Note: the PDK is modified. The flow below ran on ASAP7 with modified .lib files, in which the cells' delays, pin capacitances and power were randomly rescaled. The results are therefore not those of the original ASAP7. The other PDK files (.lef, .gds, wire RC) are unchanged.

## src/rtl/coef_requant_pkg.sv

```systemverilog
// Shared constants, reader state type and the per-coefficient requantizer
// (round, arithmetic shift, saturate to QW bits).
package coef_requant_pkg;

    localparam int unsigned DW    = 32;
    localparam int unsigned SHIFT = 20;
    localparam int unsigned QW    = 12;
    localparam int unsigned N     = 64;
    localparam int unsigned PW    = $clog2(N);

    typedef enum logic {
        StIdle,
        StEmit
    } rd_state_e;

    localparam logic [DW:0] RndHalf = {{(DW - SHIFT + 1){1'b0}}, 1'b1, {(SHIFT - 1){1'b0}}};

    function automatic logic [QW-1:0] requant(input logic [DW-1:0] din, input logic rnd_en);
        logic signed [DW:0] t;
        logic signed [DW:0] q;
        t = $signed({din[DW-1], din}) + $signed(rnd_en ? RndHalf : '0);
        q = t >>> SHIFT;
        // In range only when every bit above the kept sign bit matches it.
        if (&q[DW:QW-1] || ~|q[DW:QW-1]) begin
            return q[QW-1:0];
        end
        return q[DW] ? {1'b1, {(QW - 1){1'b0}}} : {1'b0, {(QW - 1){1'b1}}};
    endfunction

endpackage

```

## src/rtl/coef_bank.sv

```systemverilog
// N x QW coefficient register file: one synchronous write port and one
// combinational read port. Contents are not reset.
module coef_bank
    import coef_requant_pkg::*;
(
    input  logic          clk_i,
    input  logic          we_i,
    input  logic [PW-1:0] waddr_i,
    input  logic [QW-1:0] wdata_i,
    input  logic [PW-1:0] raddr_i,
    output logic [QW-1:0] rdata_o
);

    logic [QW-1:0] mem_q [N];

    always_ff @(posedge clk_i) begin
        if (we_i) begin
            mem_q[waddr_i] <= wdata_i;
        end
    end

    assign rdata_o = mem_q[raddr_i];

endmodule

```

## src/rtl/coef_requant.sv

```systemverilog
// Coefficient requantizer with ping-pong block buffer: writer fills one bank
// while the reader FSM replays the other, sign-extended, under out_ready_i.
module coef_requant
    import coef_requant_pkg::*;
(
    input  logic          clk_i,
    input  logic          rst_ni,
    input  logic          in_valid_i,
    input  logic [DW-1:0] din_i,
    input  logic          rnd_en_i,
    input  logic          out_ready_i,
    output logic          start_out_o,
    output logic [DW-1:0] dout_o,
    output logic [15:0]   blk_cnt_o,
    output logic          ovf_o
);

    localparam logic [PW-1:0] LastIdx = PW'(N - 1);

    logic [PW-1:0] wr_ptr_q, wr_ptr_d;
    logic          wr_bank_q, wr_bank_d;
    logic [1:0]    full_q, full_d, full_now;
    logic          ovf_q;

    rd_state_e     state_q;
    logic [PW-1:0] rd_ptr_q;
    logic          rd_bank_q;
    logic [QW-1:0] dout_q;
    logic [15:0]   blk_cnt_q;

    logic          wr_acc, wr_last, rd_last, fetch_bank;
    logic [PW-1:0] fetch_addr;
    logic [QW-1:0] wdata, rdata0, rdata1, fetch_data;

    assign wr_acc  = in_valid_i & ~full_q[wr_bank_q];
    assign wr_last = wr_acc & (wr_ptr_q == LastIdx);
    assign rd_last = (state_q == StEmit) & out_ready_i & (rd_ptr_q == LastIdx);
    assign wdata   = requant(din_i, rnd_en_i);

    // full_now includes a bank completing this cycle so the reader can start
    // (or continue back-to-back) without a bubble.
    always_comb begin
        full_now = full_q;
        if (wr_last) begin
            full_now[wr_bank_q] = 1'b1;
        end
        full_d = full_now;
        if (rd_last) begin
            full_d[rd_bank_q] = 1'b0;
        end
    end

    always_comb begin
        wr_ptr_d  = wr_ptr_q;
        wr_bank_d = wr_bank_q;
        if (wr_last) begin
            wr_ptr_d  = '0;
            wr_bank_d = ~wr_bank_q;
        end else if (wr_acc) begin
            wr_ptr_d = wr_ptr_q + PW'(1);
        end
    end

    always_ff @(posedge clk_i or negedge rst_ni) begin
        if (!rst_ni) begin
            wr_ptr_q  <= '0;
            wr_bank_q <= 1'b0;
            full_q    <= '0;
            ovf_q     <= 1'b0;
        end else begin
            wr_ptr_q  <= wr_ptr_d;
            wr_bank_q <= wr_bank_d;
            full_q    <= full_d;
            ovf_q     <= ovf_q | (in_valid_i & full_q[wr_bank_q]);
        end
    end

    coef_bank u_bank0 (
        .clk_i   (clk_i),
        .we_i    (wr_acc & ~wr_bank_q),
        .waddr_i (wr_ptr_q),
        .wdata_i (wdata),
        .raddr_i (fetch_addr),
        .rdata_o (rdata0)
    );

    coef_bank u_bank1 (
        .clk_i   (clk_i),
        .we_i    (wr_acc & wr_bank_q),
        .waddr_i (wr_ptr_q),
        .wdata_i (wdata),
        .raddr_i (fetch_addr),
        .rdata_o (rdata1)
    );

    // Address of the word that dout_q loads at this edge.
    assign fetch_bank = rd_last ? ~rd_bank_q : rd_bank_q;
    assign fetch_addr = ((state_q == StEmit) && !rd_last) ? rd_ptr_q + PW'(1) : '0;
    assign fetch_data = fetch_bank ? rdata1 : rdata0;

    always_ff @(posedge clk_i or negedge rst_ni) begin
        if (!rst_ni) begin
            state_q   <= StIdle;
            rd_ptr_q  <= '0;
            rd_bank_q <= 1'b0;
            dout_q    <= '0;
            blk_cnt_q <= '0;
        end else begin
            unique case (state_q)
                StIdle: begin
                    if (full_now[rd_bank_q]) begin
                        state_q  <= StEmit;
                        rd_ptr_q <= '0;
                        dout_q   <= fetch_data;
                    end
                end
                StEmit: begin
                    if (rd_last) begin
                        rd_bank_q <= ~rd_bank_q;
                        rd_ptr_q  <= '0;
                        blk_cnt_q <= blk_cnt_q + 16'd1;
                        if (full_now[~rd_bank_q]) begin
                            dout_q <= fetch_data;
                        end else begin
                            state_q <= StIdle;
                        end
                    end else if (out_ready_i) begin
                        rd_ptr_q <= rd_ptr_q + PW'(1);
                        dout_q   <= fetch_data;
                    end
                end
                default: state_q <= StIdle;
            endcase
        end
    end

    assign start_out_o = (state_q == StEmit);
    assign dout_o      = {{(DW - QW){dout_q[QW-1]}}, dout_q};
    assign blk_cnt_o   = blk_cnt_q;
    assign ovf_o       = ovf_q;

endmodule

```

## config.mk

```make
export PLATFORM = asap7
export DESIGN_NAME = coef_requant
export DESIGN_NICKNAME = d
export VERILOG_FILES = /design/src/rtl/coef_requant_pkg.sv /design/src/rtl/coef_bank.sv /design/src/rtl/coef_requant.sv
export SDC_FILE = /design/constraint.sdc
export NUM_CORES = 2
export LEC_CHECK = 0
export ABC_AREA = 1
export CELL_PAD_IN_SITES_DETAIL_PLACEMENT = 1
export CELL_PAD_IN_SITES_GLOBAL_PLACEMENT = 1
export CORE_UTILIZATION = 46
export CORNER = WC
export DETAILED_ROUTE_END_ITERATION = 10
export DONT_BUFFER_PORTS = 1
export PLACE_DENSITY = 0.73
export SYNTH_ARGS = -nofsm -noshare
export SYNTH_HDL_FRONTEND = slang
export SYNTH_SLANG_ARGS = --single-unit
export WC_NLDM_LIB_FILES = /design/modified/asap7sc7p5t_AO_RVT_SS_nldm_211120.lib /design/modified/asap7sc7p5t_INVBUF_RVT_SS_nldm_220122.lib /design/modified/asap7sc7p5t_OA_RVT_SS_nldm_211120.lib /design/modified/asap7sc7p5t_SIMPLE_RVT_SS_nldm_211120.lib /design/modified/asap7sc7p5t_SEQ_RVT_SS_nldm_220123.lib
```

## constraint.sdc

```tcl
# times in ps, capacitances in fF
create_clock -name clk_i -period 710 [get_ports clk_i]
set_input_delay 71 -clock clk_i [delete_from_list [all_inputs] [get_ports clk_i]]
set_output_delay 71 -clock clk_i [all_outputs]
set_load 2 [all_outputs]
```

## asap7_excerpts/config.mk

```make
# From asap7/config.mk (excerpt)
# A value set with ?= is a default, which the design's own settings replace.
export DONT_USE_CELLS          = *x1p*_ASAP7* *xp*_ASAP7*
export DONT_USE_CELLS          += SDF* ICG*
export PLACE_DENSITY ?= 0.60
export MIN_ROUTING_LAYER       ?= M2
export MIN_CLK_ROUTING_LAYER   ?= M4
export MAX_ROUTING_LAYER       ?= M7
```

## asap7_excerpts/tech.lef

```lef
# From asap7/lef/asap7_tech_1x_201209.lef (excerpt)
LAYER M1
  TYPE ROUTING ;
  DIRECTION VERTICAL ;
  PITCH 0.036 ;
  WIDTH 0.018 ;
END M1
LAYER M2
  TYPE ROUTING ;
  DIRECTION HORIZONTAL ;
  WIDTH 0.018 ;
  PITCH 0.045 0.036 ;
END M2
LAYER M3
  TYPE ROUTING ;
  DIRECTION VERTICAL ;
  PITCH 0.036 ;
  WIDTH 0.018 ;
END M3
LAYER M4
  TYPE ROUTING ;
  DIRECTION HORIZONTAL ;
  PITCH 0.048 ;
  WIDTH 0.024 ;
END M4
LAYER M5
  TYPE ROUTING ;
  DIRECTION VERTICAL ;
  PITCH 0.048 ;
  WIDTH 0.024 ;
END M5
LAYER M6
  TYPE ROUTING ;
  DIRECTION HORIZONTAL ;
  PITCH 0.064 ;
  WIDTH 0.032 ;
END M6
LAYER M7
  TYPE ROUTING ;
  DIRECTION VERTICAL ;
  PITCH 0.064 ;
  WIDTH 0.032 ;
  TYPE ROUTING ;
  DIRECTION VERTICAL ;
END M7
# From asap7/lef/asap7sc7p5t_28_R_1x_220121a.lef (excerpt)
SITE asap7sc7p5t
  CLASS CORE ;
  SIZE 0.054 BY 0.270 ;
END asap7sc7p5t
```

## asap7_excerpts/setRC.tcl

```tcl
# From asap7/setRC.tcl (excerpt)
# kohm/um and fF/um, for estimates until the routed wires are extracted.
set_layer_rc -layer M2 -resistance 4.62311E-02 -capacitance 1.84542E-01
set_layer_rc -layer M3 -resistance 3.63251E-02 -capacitance 1.53955E-01
set_layer_rc -layer M4 -resistance 2.03083E-02 -capacitance 1.89434E-01
set_layer_rc -layer M5 -resistance 1.93005E-02 -capacitance 1.71593E-01
set_layer_rc -layer M6 -resistance 1.18619E-02 -capacitance 1.76146E-01
set_layer_rc -layer M7 -resistance 1.25311E-02 -capacitance 1.47030E-01
set_wire_rc -signal -resistance 3.23151E-02 -capacitance 1.73323E-01
set_wire_rc -clock -resistance 5.13971E-02 -capacitance 1.44549E-01
```

## asap7_excerpts/modified/cells.lib

```liberty
/* modified .lib (not the original values) */
/* An excerpt, not the whole library; the values are the modified ones that the flow read. Cells:
   for some kinds of gate, the type with the most total area after synthesis. Some cells of the
   worst setup path after synthesis are included. Some of that path's arcs have their delay table,
   with only the index points near the path's slews and loads. Where several tables fit an arc's
   edges, the slowest sets its delay; tables that set no delay on this path are left out. Further
   tables are examples, with their first few index points only. Units and nominal conditions, the
   same in each file, are given once. Other cells, attributes and tables are omitted. */
/* /design/modified/asap7sc7p5t_AO_RVT_SS_nldm_211120.lib (modified) */
library (asap7sc7p5t_AO_RVT_SS_nldm_211120) {
  delay_model : table_lookup;
  capacitive_load_unit (1,ff);
  leakage_power_unit : "1pW";
  time_unit : "1ps";
  voltage_unit : "1V";
  input_threshold_pct_fall : 50;
  input_threshold_pct_rise : 50;
  nom_voltage : 0.63;
  output_threshold_pct_fall : 50;
  output_threshold_pct_rise : 50;
  slew_lower_threshold_pct_fall : 10;
  slew_lower_threshold_pct_rise : 10;
  slew_upper_threshold_pct_fall : 90;
  slew_upper_threshold_pct_rise : 90;
  lu_table_template (delay_template_7x7_x1) {
    variable_1 : input_net_transition;
    variable_2 : total_output_net_capacitance;
  }
  cell (AOI21x1_ASAP7_75t_R) {
    area : 0.11664;
    leakage_power () {
      value : 2948.3;
    }
    pin (Y) {
      direction : output;
      function : "(!A1 * !B) + (!A2 * !B)";
      timing () {
        related_pin : "B";
        timing_sense : negative_unate;
        timing_type : combinational;
        when : "(A1 * !A2)";
        cell_rise (delay_template_7x7_x1) {
          index_1 ("10, 20");
          index_2 ("0.36, 0.72, 1.44, 2.88");
          values ( \
            "13.7534, 16.1557, 20.8141, 30.0379", \
            "16.7251, 19.0896, 23.7063, 32.8363" \
          );
        }
      }
    }
    pin (A1) {
      direction : input;
      capacitance : 1.23534;
    }
    pin (A2) {
      direction : input;
      capacitance : 1.06242;
    }
    pin (B) {
      direction : input;
      capacitance : 1.27962;
    }
  }
}
/* /design/modified/asap7sc7p5t_INVBUF_RVT_SS_nldm_220122.lib (modified) */
library (asap7sc7p5t_INVBUF_RVT_SS_nldm_211120) {
  lu_table_template (delay_template_7x7_x1) {
    variable_1 : input_net_transition;
    variable_2 : total_output_net_capacitance;
  }
  cell (BUFx2_ASAP7_75t_R) {
    area : 0.0729;
    leakage_power () {
      value : 2602.54;
    }
    pin (Y) {
      direction : output;
      function : "A";
    }
    pin (A) {
      direction : input;
      capacitance : 0.744555;
    }
  }
  cell (BUFx6f_ASAP7_75t_R) {
    area : 0.1458;
    pin (Y) {
      direction : output;
      function : "A";
      timing () {
        related_pin : "A";
        timing_sense : positive_unate;
        timing_type : combinational;
        cell_rise (delay_template_7x7_x1) {
          index_1 ("10, 20, 40");
          index_2 ("5.76, 11.52");
          values ( \
            "21.8188, 27.3502", \
            "24.7726, 30.3034", \
            "30.2216, 35.8321" \
          );
        }
      }
    }
    pin (A) {
      direction : input;
      capacitance : 1.64528;
    }
  }
  cell (INVx1_ASAP7_75t_R) {
    area : 0.04374;
    leakage_power () {
      value : 1188.03;
    }
    pin (Y) {
      direction : output;
      function : "!A";
    }
    pin (A) {
      direction : input;
      capacitance : 0.613492;
    }
  }
  cell (INVx2_ASAP7_75t_R) {
    area : 0.05832;
    pin (Y) {
      direction : output;
      function : "!A";
      timing () {
        related_pin : "A";
        timing_sense : negative_unate;
        timing_type : combinational;
        cell_fall (delay_template_7x7_x1) {
          index_1 ("5, 10, 20");
          index_2 ("1.44, 2.88");
          values ( \
            "5.96574, 8.71822", \
            "7.38147, 10.1405", \
            "9.88182, 13.1008" \
          );
        }
      }
    }
    pin (A) {
      direction : input;
      capacitance : 1.17592;
    }
  }
}
/* /design/modified/asap7sc7p5t_OA_RVT_SS_nldm_211120.lib (modified) */
library (asap7sc7p5t_OA_RVT_SS_nldm_211120) {
  lu_table_template (delay_template_7x7_x1) {
    variable_1 : input_net_transition;
    variable_2 : total_output_net_capacitance;
  }
  power_lut_template (power_template_7x7_x1) {
    variable_1 : input_transition_time;
    variable_2 : total_output_net_capacitance;
  }
  cell (OAI21x1_ASAP7_75t_R) {
    area : 0.11664;
    leakage_power () {
      value : 1756.47;
    }
    pin (Y) {
      direction : output;
      function : "(!A1 * !A2) + (!B)";
      timing () {
        related_pin : "B";
        timing_sense : negative_unate;
        timing_type : combinational;
        when : "(!A1 * A2)";
        cell_fall (delay_template_7x7_x1) {
          index_1 ("20, 40");
          index_2 ("1.44, 2.88, 5.76, 11.52");
          values ( \
            "18.8368, 24.9617, 37.1281, 61.3424", \
            "24.5729, 31.6013, 43.8514, 67.847" \
          );
        }
      }
      internal_power () {
        related_pin : "B";
        when : "(!A1 * A2)";
        rise_power (power_template_7x7_x1) {
          index_1 ("5, 10");
          index_2 ("0.72, 1.44, 2.88");
          values ( \
            "0.265519, 0.268841, 0.271757", \
            "0.2608, 0.264115, 0.268815" \
          );
        }
      }
    }
    pin (A1) {
      direction : input;
      capacitance : 1.20304;
    }
    pin (A2) {
      direction : input;
      capacitance : 1.02301;
    }
    pin (B) {
      direction : input;
      capacitance : 1.36605;
    }
  }
}
/* /design/modified/asap7sc7p5t_SIMPLE_RVT_SS_nldm_211120.lib (modified) */
library (asap7sc7p5t_SIMPLE_RVT_SS_nldm_211120) {
  lu_table_template (delay_template_7x7_x1) {
    variable_1 : input_net_transition;
    variable_2 : total_output_net_capacitance;
  }
  power_lut_template (power_template_7x7_x1) {
    variable_1 : input_transition_time;
    variable_2 : total_output_net_capacitance;
  }
  cell (AND2x2_ASAP7_75t_R) {
    area : 0.08748;
    leakage_power () {
      value : 1897.11;
    }
    pin (Y) {
      direction : output;
      function : "(A * B)";
    }
    pin (A) {
      direction : input;
      capacitance : 0.55937;
    }
    pin (B) {
      direction : input;
      capacitance : 0.612985;
    }
  }
  cell (AND3x1_ASAP7_75t_R) {
    area : 0.08748;
    pin (Y) {
      direction : output;
      function : "(A * B * C)";
      timing () {
        related_pin : "C";
        timing_sense : positive_unate;
        timing_type : combinational;
        cell_fall (delay_template_7x7_x1) {
          index_1 ("10, 20, 40");
          index_2 ("0.72, 1.44, 2.88");
          values ( \
            "16.98, 19.8693, 25.1003", \
            "19.566, 22.4511, 27.6954", \
            "24.2013, 27.1084, 32.3642" \
          );
        }
      }
    }
    pin (A) {
      direction : input;
      capacitance : 0.685835;
    }
    pin (B) {
      direction : input;
      capacitance : 0.638916;
    }
    pin (C) {
      direction : input;
      capacitance : 0.637929;
    }
  }
  cell (NAND2x1_ASAP7_75t_R) {
    area : 0.08748;
    leakage_power () {
      value : 1213.68;
    }
    pin (Y) {
      direction : output;
      function : "(!A) + (!B)";
      timing () {
        related_pin : "A";
        timing_sense : negative_unate;
        timing_type : combinational;
        cell_rise (delay_template_7x7_x1) {
          index_1 ("5, 10, 20");
          index_2 ("0.72, 1.44, 2.88");
          values ( \
            "13.5866, 17.8947, 26.3294", \
            "15.079, 19.4241, 27.8938", \
            "18.29, 22.6087, 31.0787" \
          );
        }
      }
      internal_power () {
        related_pin : "B";
        rise_power (power_template_7x7_x1) {
          index_1 ("5, 10");
          index_2 ("0.72, 1.44, 2.88");
          values ( \
            "0.164124, 0.169258, 0.172992", \
            "0.157384, 0.163811, 0.168263" \
          );
        }
      }
    }
    pin (A) {
      direction : input;
      capacitance : 0.980393;
    }
    pin (B) {
      direction : input;
      capacitance : 0.979911;
    }
  }
  cell (NOR2x1_ASAP7_75t_R) {
    area : 0.08748;
    leakage_power () {
      value : 1582.46;
    }
    pin (Y) {
      direction : output;
      function : "(!A * !B)";
      timing () {
        related_pin : "A";
        timing_sense : negative_unate;
        timing_type : combinational;
        cell_rise (delay_template_7x7_x1) {
          index_1 ("5, 10");
          index_2 ("0.72, 1.44, 2.88");
          values ( \
            "17.4309, 23.2435, 34.7419", \
            "19.471, 25.3267, 36.8724" \
          );
        }
      }
    }
    pin (A) {
      direction : input;
      capacitance : 1.02482;
    }
    pin (B) {
      direction : input;
      capacitance : 1.04166;
    }
  }
  cell (OR3x1_ASAP7_75t_R) {
    area : 0.08748;
    leakage_power () {
      value : 1454.11;
    }
    pin (Y) {
      direction : output;
      function : "(A) + (B) + (C)";
      timing () {
        related_pin : "A";
        timing_sense : positive_unate;
        timing_type : combinational;
        cell_rise (delay_template_7x7_x1) {
          index_1 ("5, 10, 20");
          index_2 ("0.72, 1.44");
          values ( \
            "18.2883, 22.9213", \
            "19.9462, 24.6021", \
            "23.2526, 27.8837" \
          );
        }
      }
    }
    pin (A) {
      direction : input;
      capacitance : 0.543687;
    }
    pin (B) {
      direction : input;
      capacitance : 0.505794;
    }
    pin (C) {
      direction : input;
      capacitance : 0.50631;
    }
  }
  cell (TIEHIx1_ASAP7_75t_R) {
    area : 0.04374;
    leakage_power () {
      value : 1.19623;
    }
    pin (H) {
      direction : output;
      function : "1";
    }
  }
  cell (XOR2x2_ASAP7_75t_R) {
    area : 0.16038;
    leakage_power () {
      value : 4410.65;
    }
    pin (Y) {
      direction : output;
      function : "(A * !B) + (!A * B)";
      timing () {
        related_pin : "A";
        timing_sense : positive_unate;
        timing_type : combinational;
        when : "!B";
        cell_rise (delay_template_7x7_x1) {
          index_1 ("5, 10");
          index_2 ("1.44, 2.88, 5.76");
          values ( \
            "23.6495, 28.0208, 35.5524", \
            "24.6923, 29.0542, 36.5805" \
          );
        }
      }
    }
    pin (A) {
      direction : input;
      capacitance : 0.982816;
    }
    pin (B) {
      direction : input;
      capacitance : 1.04534;
    }
  }
}
/* /design/modified/asap7sc7p5t_SEQ_RVT_SS_nldm_220123.lib (modified) */
library (asap7sc7p5t_SEQ_RVT_SS_nldm_220123) {
  lu_table_template (delay_template_7x7) {
    variable_1 : input_net_transition;
    variable_2 : total_output_net_capacitance;
  }
  power_lut_template (passive_power_template_7x1) {
    variable_1 : input_transition_time;
  }
  cell (DFFASRHQNx1_ASAP7_75t_R) {
    area : 0.37908;
    pin (QN) {
      direction : output;
      function : "IQN";
      timing () {
        related_pin : "CLK";
        timing_sense : non_unate;
        timing_type : rising_edge;
        cell_fall (delay_template_7x7) {
          index_1 ("5, 10");
          index_2 ("2.88, 5.76, 11.52");
          values ( \
            "126.751, 151.822, 191.674", \
            "129.015, 154.069, 193.965" \
          );
        }
      }
    }
    pin (CLK) {
      direction : input;
      capacitance : 0.47738;
    }
    pin (D) {
      direction : input;
      capacitance : 0.580592;
    }
    pin (RESETN) {
      direction : input;
      capacitance : 0.774428;
    }
    pin (SETN) {
      direction : input;
      capacitance : 1.12905;
    }
    ff (IQN,IQNN) {
      clear : "!SETN";
      clocked_on : "CLK";
      next_state : "!D";
      preset : "!RESETN";
    }
  }
  cell (DFFHQNx1_ASAP7_75t_R) {
    area : 0.2916;
    leakage_power () {
      value : 3651.96;
    }
    pin (QN) {
      direction : output;
      function : "IQN";
    }
    pin (CLK) {
      direction : input;
      capacitance : 0.491302;
      internal_power () {
        when : "(!D * !QN)";
        fall_power (passive_power_template_7x1) {
          index_1 ("5, 10, 20");
          values ( \
            "0.442276, 0.440215, 0.4362" \
          );
        }
      }
    }
    pin (D) {
      direction : input;
      capacitance : 0.577199;
    }
    ff (IQN,IQNN) {
      clocked_on : "CLK";
      next_state : "!D";
    }
  }
}
```

(results with the modified .lib)
* Word-level counts from Yosys, hierarchy flattened
Memories as Yosys holds them, arrays and structs flattened.
Cells that the tools add are included.
** Storage, ports and cells
- Register bits after elaboration :: 46
- Memories kept :: 2
- RAM bits :: 1536
** Memories
- u_bank0.mem_q :: depth 64, width 12, rd ports 1, clocked after Yosys merged registers in 0, write ports 1, RTL line coef_bank.sv:14 : logic [QW-1:0] mem_q [N];
- u_bank1.mem_q :: depth 64, width 12, rd ports 1, clocked after Yosys merged registers in 0, write ports 1, RTL line coef_bank.sv:14
** Operators by class
- Muxes and demuxes :: 39
- $lt $le $gt $ge :: 5
- Reductions and logical operators :: 12
- Add/sub/neg operators :: 4
- Bitwise logic cells :: 15
- Eq/ne operators :: 5
** Operator list (number)
- $mux W12 :: 8
- $mux W6 :: 6
- $add A32 B21 Y33 :: 1
- $pmux W12 S2 :: 1
- $mux W20 :: 1
- $mux W1 :: 17
- $add A16 B1 Y16 const B :: 1
- $add A6 B1 Y6 const B :: 2
- $eq A6 B6 Y1 const B :: 2
- $pmux W6 S2 :: 1
- $and A1 B1 Y1 :: 7
- $lt A1 B2 Y1 const B :: 3
- $ne A3 B2 Y1 const B :: 2
- $reduce_and A2 Y1 :: 3
- $mux W2 :: 2
- $not A1 Y1 :: 4
- $logic_and A1 B1 Y1 :: 3
- $reduce_and A3 Y1 :: 1
- $and A2 B2 Y2 :: 1
- $demux W1 S1 :: 2
- $ge A1 B1 Y1 const B :: 2
- $logic_not A1 Y1 :: 2
- $ne A2 B2 Y1 const B :: 1
- $not A2 Y2 :: 1
- other kinds (6) :: 6

* Depth between registers and ports, before layout
- Depth after elaboration :: 11
- Gate-level depth with buffers :: 15
- Gate-level depth less buffers :: 12

* Hierarchy
A second synthesis with hierarchy kept.
** Unflattened totals
- Cells, all modules :: 10044
- Area total of the unflattened synthesis :: 1202.660 sq um
** Modules (own cells, without submodules)
- coef_bank :: seq. area each 223.949 sq um, times used 2, area each 578.243 sq um, cells each 4844
- coef_requant :: seq. area each 17.438 sq um, times used 1, area each 46.175 sq um, cells each 356

* Worst setup path after synthesis
Ideal clock, no wire load.
- Kind :: reg-to-reg
- From :: register wr_ptr_q[1]
- To :: register dout_q[3]
- Stages on the path, launching flop included :: 14
- Buffers on the path :: 3
- Data required time :: 665.6 ps
- Period minus slack after synthesis :: 544.5 ps
- Arrival :: 500.0 ps
- Setup slack :: 165.5 ps
- Cells stage by stage :: DFFASRHQNx1 INVx2 AND3x1 BUFx3 AND3x1 BUFx6f INVx2 AND2x2 AND3x1 AOI21x1 OAI21x1 BUFx6f AND2x2 AOI21x1
** On the way
- Longest elaborated chain between the ends :: 7
- Elaborated cells between the ends (all ways) :: 10
- Classes of those cells :: eq/ne (3); mux (5); bitwise (1); reduce/logical (1)
** RTL lines
- start: declaration :: RTL line coef_requant.sv:20 : logic [PW-1:0] wr_ptr_q, wr_ptr_d;
- start signal: assignment :: RTL line coef_requant.sv:71 : wr_ptr_q <= wr_ptr_d;
- $eq A6 B6 Y1 (*) :: RTL line coef_requant.sv:36 : assign wr_last = wr_acc & (wr_ptr_q == LastIdx);
- $and A1 B1 Y1 (*) :: RTL line coef_requant.sv:36
- $mux W2 (*) :: RTL line coef_requant.sv:44 : if (wr_last) begin
- $mux W1, on equally long branches (2 in series) :: RTL line coef_requant.sv:122, coef_requant.sv:111
- $ne A3 B2 Y1 (no source line) or $ne A2 B2 Y1 (tied branches)
- $reduce_and A3 Y1 (no source line) (*)
- end signal: assignment :: RTL line coef_requant.sv:114 : dout_q <= fetch_data;
- end signal: assignment :: RTL line coef_requant.sv:123 : dout_q <= fetch_data;
- end signal: assignment :: RTL line coef_requant.sv:129 : dout_q <= fetch_data;
- end: declaration :: RTL line coef_requant.sv:28 : logic [QW-1:0] dout_q;
Every way passes the cells marked *; elsewhere a longest branch is shown, timed or not. The select of a mux whose other input is x is not followed.
A chain may end at the register's enable or synchronous reset.

* Final worst setup path
- From :: register rd_ptr_q[0]
- To :: register dout_q[2]
** On the way
- Longest elaborated chain between the ends :: 10
- Elaborated cells between the ends (all ways) :: 18
- Classes of those cells :: add/sub (1); eq/ne (3); mux (8); bitwise (1); reduce/logical (3); memory (2)
** RTL lines
- start: declaration :: RTL line coef_requant.sv:26 : logic [PW-1:0] rd_ptr_q;
- start signal: assignment :: RTL line coef_requant.sv:128 : rd_ptr_q <= rd_ptr_q + PW'(1);
- branches (longest 10 deep; another with $mem_v2 Z64 W12)
Several ways; the timed one is not identified. The select of a mux whose other input is x is not followed.

* The excerpt's cells in the synthesized netlist
** Instances and area
- DFFHQNx1 :: number 1536, area of all instances 447.898 sq um
- OAI21x1 :: number 2267, area of all instances 264.423 sq um
- NAND2x1 :: number 1151, area of all instances 100.689 sq um
- AOI21x1 :: number 690, area of all instances 80.482 sq um
- AND2x2 :: number 590, area of all instances 51.613 sq um
- AND3x1 :: number 522, area of all instances 45.665 sq um
- BUFx2 :: number 609, area of all instances 44.396 sq um
- INVx1 :: number 1005, area of all instances 43.959 sq um
- DFFASRHQNx1 :: number 46, area of all instances 17.438 sq um
- OR3x1 :: number 153, area of all instances 13.384 sq um
- NOR2x1 :: number 151, area of all instances 13.209 sq um
- BUFx6f :: number 66, area of all instances 9.623 sq um
- XOR2x2 :: number 22, area of all instances 3.528 sq um
- INVx2 :: number 8, area of all instances 0.467 sq um
- TIEHIx1 :: number 1, area of all instances 0.044 sq um
- other types (21) :: number 1096, area of all instances 108.767 sq um
- all cells :: number 9913, area of all instances 1245.584 sq um

* Slew, load and delay along the worst setup path after synthesis
Ideal clock, no wire load.
** Launch
- Kind :: reg-to-reg
- Launch clock arrival :: 0.0 ps
** Arcs
- DFFASRHQNx1 :: timing arc CLK->QN, edge in and out rise->fall, slew at the input 0.0 ps, load 5.91 fF, cell delay 150.6 ps, output arrival 150.6 ps
- INVx2 :: timing arc A->Y, edge in and out fall->rise, slew at the input 107.7 ps, load 2.65 fF, cell delay 28.9 ps, output arrival 179.4 ps
- AND3x1 :: timing arc B->Y, edge in and out rise->rise, slew at the input 36.0 ps, load 0.86 fF, cell delay 30.0 ps, output arrival 209.5 ps
- BUFx3 :: timing arc A->Y, edge in and out rise->rise, slew at the input 16.0 ps, load 6.60 fF, cell delay 31.5 ps, output arrival 240.9 ps
- AND3x1 :: timing arc B->Y, edge in and out rise->rise, slew at the input 30.9 ps, load 1.65 fF, cell delay 33.6 ps, output arrival 274.5 ps
- BUFx6f :: timing arc A->Y, edge in and out rise->rise, slew at the input 23.4 ps, load 6.33 fF, cell delay 26.2 ps, output arrival 300.7 ps
- INVx2 :: timing arc A->Y, edge in and out rise->fall, slew at the input 17.7 ps, load 1.36 fF, cell delay 9.1 ps, output arrival 309.8 ps
- AND2x2 :: timing arc B->Y, edge in and out fall->fall, slew at the input 8.7 ps, load 2.71 fF, cell delay 24.0 ps, output arrival 333.9 ps
- AND3x1 :: timing arc C->Y, edge in and out fall->fall, slew at the input 16.3 ps, load 1.28 fF, cell delay 20.8 ps, output arrival 354.7 ps
- AOI21x1 :: timing arc B->Y, edge in and out fall->rise, slew at the input 12.9 ps, load 1.98 fF, cell delay 25.1 ps, output arrival 379.9 ps
- OAI21x1 :: timing arc B->Y, edge in and out rise->fall, slew at the input 38.6 ps, load 5.74 fF, cell delay 43.3 ps, output arrival 423.2 ps
- BUFx6f :: timing arc A->Y, edge in and out fall->fall, slew at the input 60.7 ps, load 7.46 fF, cell delay 38.3 ps, output arrival 461.5 ps
- AND2x2 :: timing arc B->Y, edge in and out fall->fall, slew at the input 17.8 ps, load 1.28 fF, cell delay 23.0 ps, output arrival 484.5 ps
- AOI21x1 :: timing arc B->Y, edge in and out fall->rise, slew at the input 11.1 ps, load 0.58 fF, cell delay 15.5 ps, output arrival 500.0 ps
** End of the path
- Arrival :: 500.0 ps
- Data required time :: 665.6 ps
- Setup slack :: 165.5 ps

(results with the modified .lib)
==> Implementation_results.wiki <==
{| class="wikitable"
! Metric !! Value
|-
| H-tree levels || 3
|-
| Time the worst path needs with I/O delays and setup || between 600 and 700 ps
|-
| Clock transition at the registers of the reported paths || ~23 ps
|-
| Clock Tree Root || BUFx16f_ASAP7_75t_R
|-
| RSZ-0062 raised after global routing || no
|-
| Simple-Gate Fraction of Synth Area || 18.92%
|-
| Worst clock skew on the final layout || between 20 and 25 ps
|-
| Commonest cells post-synth || OAI21x1_ASAP7_75t_R (2267), DFFHQNx1_ASAP7_75t_R (1536), NAND2x1_ASAP7_75t_R (1151)
|-
| Share of flip-flops with an asynchronous set or reset after synthesis || 2.908%
|-
| Startpoint types || flip-flop
|-
| # port buffers || 0
|-
| Power density normalized to cell area || 4861 nW/um^2
|-
| Max-capacitance violation count || 0
|-
| Reg power frac || roughly 34%
|-
| Die ar. || a little under 3000 um^2
|-
| Maximum count of clock buffers along a single path || 3
|-
| IR drop worst, VDD || approximately 0.0039 V
|-
| Final net count || 9568
|-
| Pwr Total || 6.154 mW
|-
| Proportion of synthesized chip area in sequential cells || 37.36%
|-
| Effective utilization at floorplan || about 46%
|-
| Pin count of the biggest net entering global routing || 113
|-
| Endpoint class of the critical path || flip-flop
|-
| Estimated wirelength of the detail-placed design || 20370 um
|-
| Static Leak || about 19000 nW
|-
| Achievable Freq || 1451 MHz
|-
| Headroom to the max-slew limit || under 10%
|-
| Reg-to-Reg End || dout_q[2]
|-
| XOR/XNOR share of the synthesized area || less than 1%
|-
| Number of synthesized register bits || 1582
|-
| Remaining global-route overflow || 0
|-
| Yosys warns || 1
|-
| Setup TNS || 0 ps
|-
| Largest area contributor in the synthesized netlist || DFFHQNx1_ASAP7_75t_R
|-
| Via Count || 84030
|-
| Antenna diode instance count || 0
|-
| Vias in the first global route || 77250
|-
| End point of the critical path || dout_q[2]
|-
| Top cells by area in the synthesized netlist || DFFHQNx1_ASAP7_75t_R (36%), OAI21x1_ASAP7_75t_R (21%), NAND2x1_ASAP7_75t_R (8.1%)
|-
| Postcts setup bufs || 0
|-
| Worst slack at placement || between 30 and 40 ps
|-
| Switching power of the nets || 2.457 mW
|-
| Final-report setup violation count || 0
|-
| Most common cell in the synthesized netlist || OAI21x1_ASAP7_75t_R
|-
| Sink count of the clock tree || 1582
|-
| Main synth FF type || DFFHQNx1_ASAP7_75t_R
|-
| Fraction of final layout cells sized beyond drive strength 1 || 15.88%
|-
| Post-Syn Instances || 9913
|-
| Overall routed net length || between 30000 and 40000 um
|-
| Critical path, cell by cell || BUFx3, NAND2x2, BUFx6f, BUFx3, NAND2x1, AO21x1, OAI21x1, AOI21x1, AOI21x1, AOI21x1, NAND2x1, NAND2x1, AOI21x1
|-
| Initial DRC count || 1111
|-
| Cell row count || 192
|-
| Setup slack, reg-to-reg || 21 ps
|-
| Crit path max fanout || 25
|-
| Worst hold-check path type || input port to flip-flop
|-
| Arrival time at the worst endpoint || 777 ps
|-
| Cell mode on critical path || AOI21x1_ASAP7_75t_R
|-
| Clock Power Share || 26.2%
|-
| Area fraction of the dominant cell type after synthesis || 35.96%
|-
| Mean instance size in the synthesized netlist || 0.1257 um^2
|-
| Sw Share || 39.92%
|-
| Hold_ws || between 20 and 25 ps
|-
| Final weighted congestion of routability-driven global placement || 0.5733
|-
| Clock latency at the later pin of the worst-skew pair || between 100 and 150 ps
|-
| Die Span X || 54.04 um
|-
| Start-to-end type of the worst setup path || flip-flop to flip-flop
|-
| Drt drc || 0
|-
| Average wire per cell in the routed design || roughly 3.0 um
|-
| Status || finished, final reports clean
|-
| Via density || 8.264
|-
| Max incr delay on CP || around 130 ps
|-
| Period Utilization, post-route || 97.10%
|-
| Pre-antenna DRT Iters || 6
|-
| Synthesis-to-layout area growth || 1.647%
|-
| Area fraction in compound gates after synthesis || 33.41%
|-
| Final antenna-violating net count || 0
|-
| Final slew viol count || 0
|-
| Required time at the worst-slack endpoint || 798 ps
|-
| First-pass GRT wire length || 45210 um
|-
| Wire length on M4 || 2141 um
|-
| Crit path max-delay cell type || DFFASRHQNx1_ASAP7_75t_R
|-
| Mapped Area || 1246 um^2
|-
| Transition time of the tightest slew-check pin || 300.9 ps
|-
| Yosys cell types || 36
|-
| Number of failing hold endpoints at the final stage || 0
|-
| Launching instance or port of the critical path || rd_ptr_q[0]
|-
| Wire length on M2 || approximately 12000 um
|-
| Dominant combinational cell family by area after synthesis || compound AO/OA/AOI/OAI gates
|-
| Top Ports || a little under 90
|-
| Cell-internal power || 3.679 mW
|-
| Worst Reg-to-Reg Cells || 13
|-
| Overall die height || 54.04 um
|-
| Reg-to-reg startpoint || rd_ptr_q[0]
|-
| Total M3 wirelength after detailed routing || roughly 16000 um
|-
| Combinational power share || between 40% and 50%
|-
| Final Worst Setup Slack || 20.60 ps
|-
| Number of buffers created by CTS || 74
|-
| CTS tree || built
|-
| Global Route Usage Sum || 12.32%
|-
| Post-synthesis share of cell area spent on full adders, half adders and majority gates || 0%
|-
| Area of the core region || 2696 um^2
|}
[placed cells by master (no fill, tap or decap), drive strengths merged]
cell type | Yosys | layout
AND2 | 593 | 593
AND3 | 530 | 530
AND5 | 2 | 2
AO21 | 438 | 438
AOI21 | 690 | 690
AOI211 | 1 | 1
BUF | 939 | 527
CKINVDC | 0 | 7
DFFASRHQN | 46 | 46
DFFHQN | 1536 | 1536
INV | 1016 | 1053
NAND2 | 1155 | 1155
NAND3 | 50 | 50
NOR2 | 152 | 152
OA21 | 317 | 317
OA22 | 3 | 3
OAI21 | 2267 | 2267
OR2 | 2 | 2
OR3 | 153 | 153
TIEHI | 1 | 46
XOR2 | 22 | 22
[cell families after synthesis]
| family | Yosys count |
|---|---|
| XOR/XNOR | 22 |
| flip-flops | 1582 |
| AO/OA/AOI/OAI | 3716 |
| buffers and inverters | 1955 |
| other | 1 |
| AND/OR/NAND/NOR | 2637 |
[critical path: cells and delay by family, from the launching register on]
family / cells / cell delay, ps
DFF: 1 / 133
AOI/OAI and AO/OA: 6 / 156
buffers and inverters: 3 / 179
and+or+nand+nor: 4 / 153
[what timing repair did]
item                                    in CTS  in global routing
hold buffers                                13                  0
endpoints found under the hold margin       65                  0
endpoints found under the setup margin       0                  0
[flip-flops by register name, summed over array words and instances (netlist names), 2 cells and up]
name           cells
u_bank0.mem_q    768
rd_ptr_q           6
u_bank1.mem_q    768
blk_cnt_o         16
dout_q            12
full_q             2
wr_ptr_q           6
[per-layer routing]
layer  track usage, %  up-vias  share of wire [%]
M3              27.19     3411                 52
M5              1.520        2                1.5
M7                  0        -                  0
M1                  -    31490                  -
M6                  0        0                  0
M2              29.10    48870                 39
M4              1.572      252                7.0
[power groups by stage]
stage	combinational, mW	sequential, mW	clock (mW)
floorplan	2.07	2.12	0
global placement	2.45	2.13	0
detailed placement	2.46	2.13	0
CTS	2.47	2.07	1.62
global route	2.56	2.06	1.68
finish	2.48	2.07	1.61
[stage by stage]
step / util [%] / cell area, um^2 / cells
after floorplan: - / 1248 / 9958
after global placement: 45.48 / 1226 / 10020
after detailed placement: 45.48 / 1226 / 10020
after CTS: 46.97 / 1266 / 10170
after global routing: 46.97 / 1266 / 10170
final: 46.97 / 1266 / 10170
[layout make-up]
class	count	area, um^2
Sequential cell	1582	465.3
Clock inverter	44	5.570
Tap cell	578	16.85
Multi-Input combinational cell	6375	655.4
Tie cell	46	2.012
Fill cell	17120	1430
Clock buffer	91	33.39
Timing Repair Buffer	436	42.49
Inverter	1016	45.04
[worst min path at each step]
stage | start | depth (start not counted) | endpoint | slack, ps
global placement | rst_ni | 0 | blk_cnt_o[0] | 38
detailed placement | rst_ni | 0 | blk_cnt_o[0] | 38
CTS | din_i[26] | 5 | u_bank0.mem_q[33][6] | 4
finish | din_i[26] | 5 | u_bank0.mem_q[32][6] | 22
floorplan | rst_ni | 0 | blk_cnt_o[0] | 37
global route | in_valid_i | 4 | ovf_o | 13
Power figures use the tool's default switching activity.
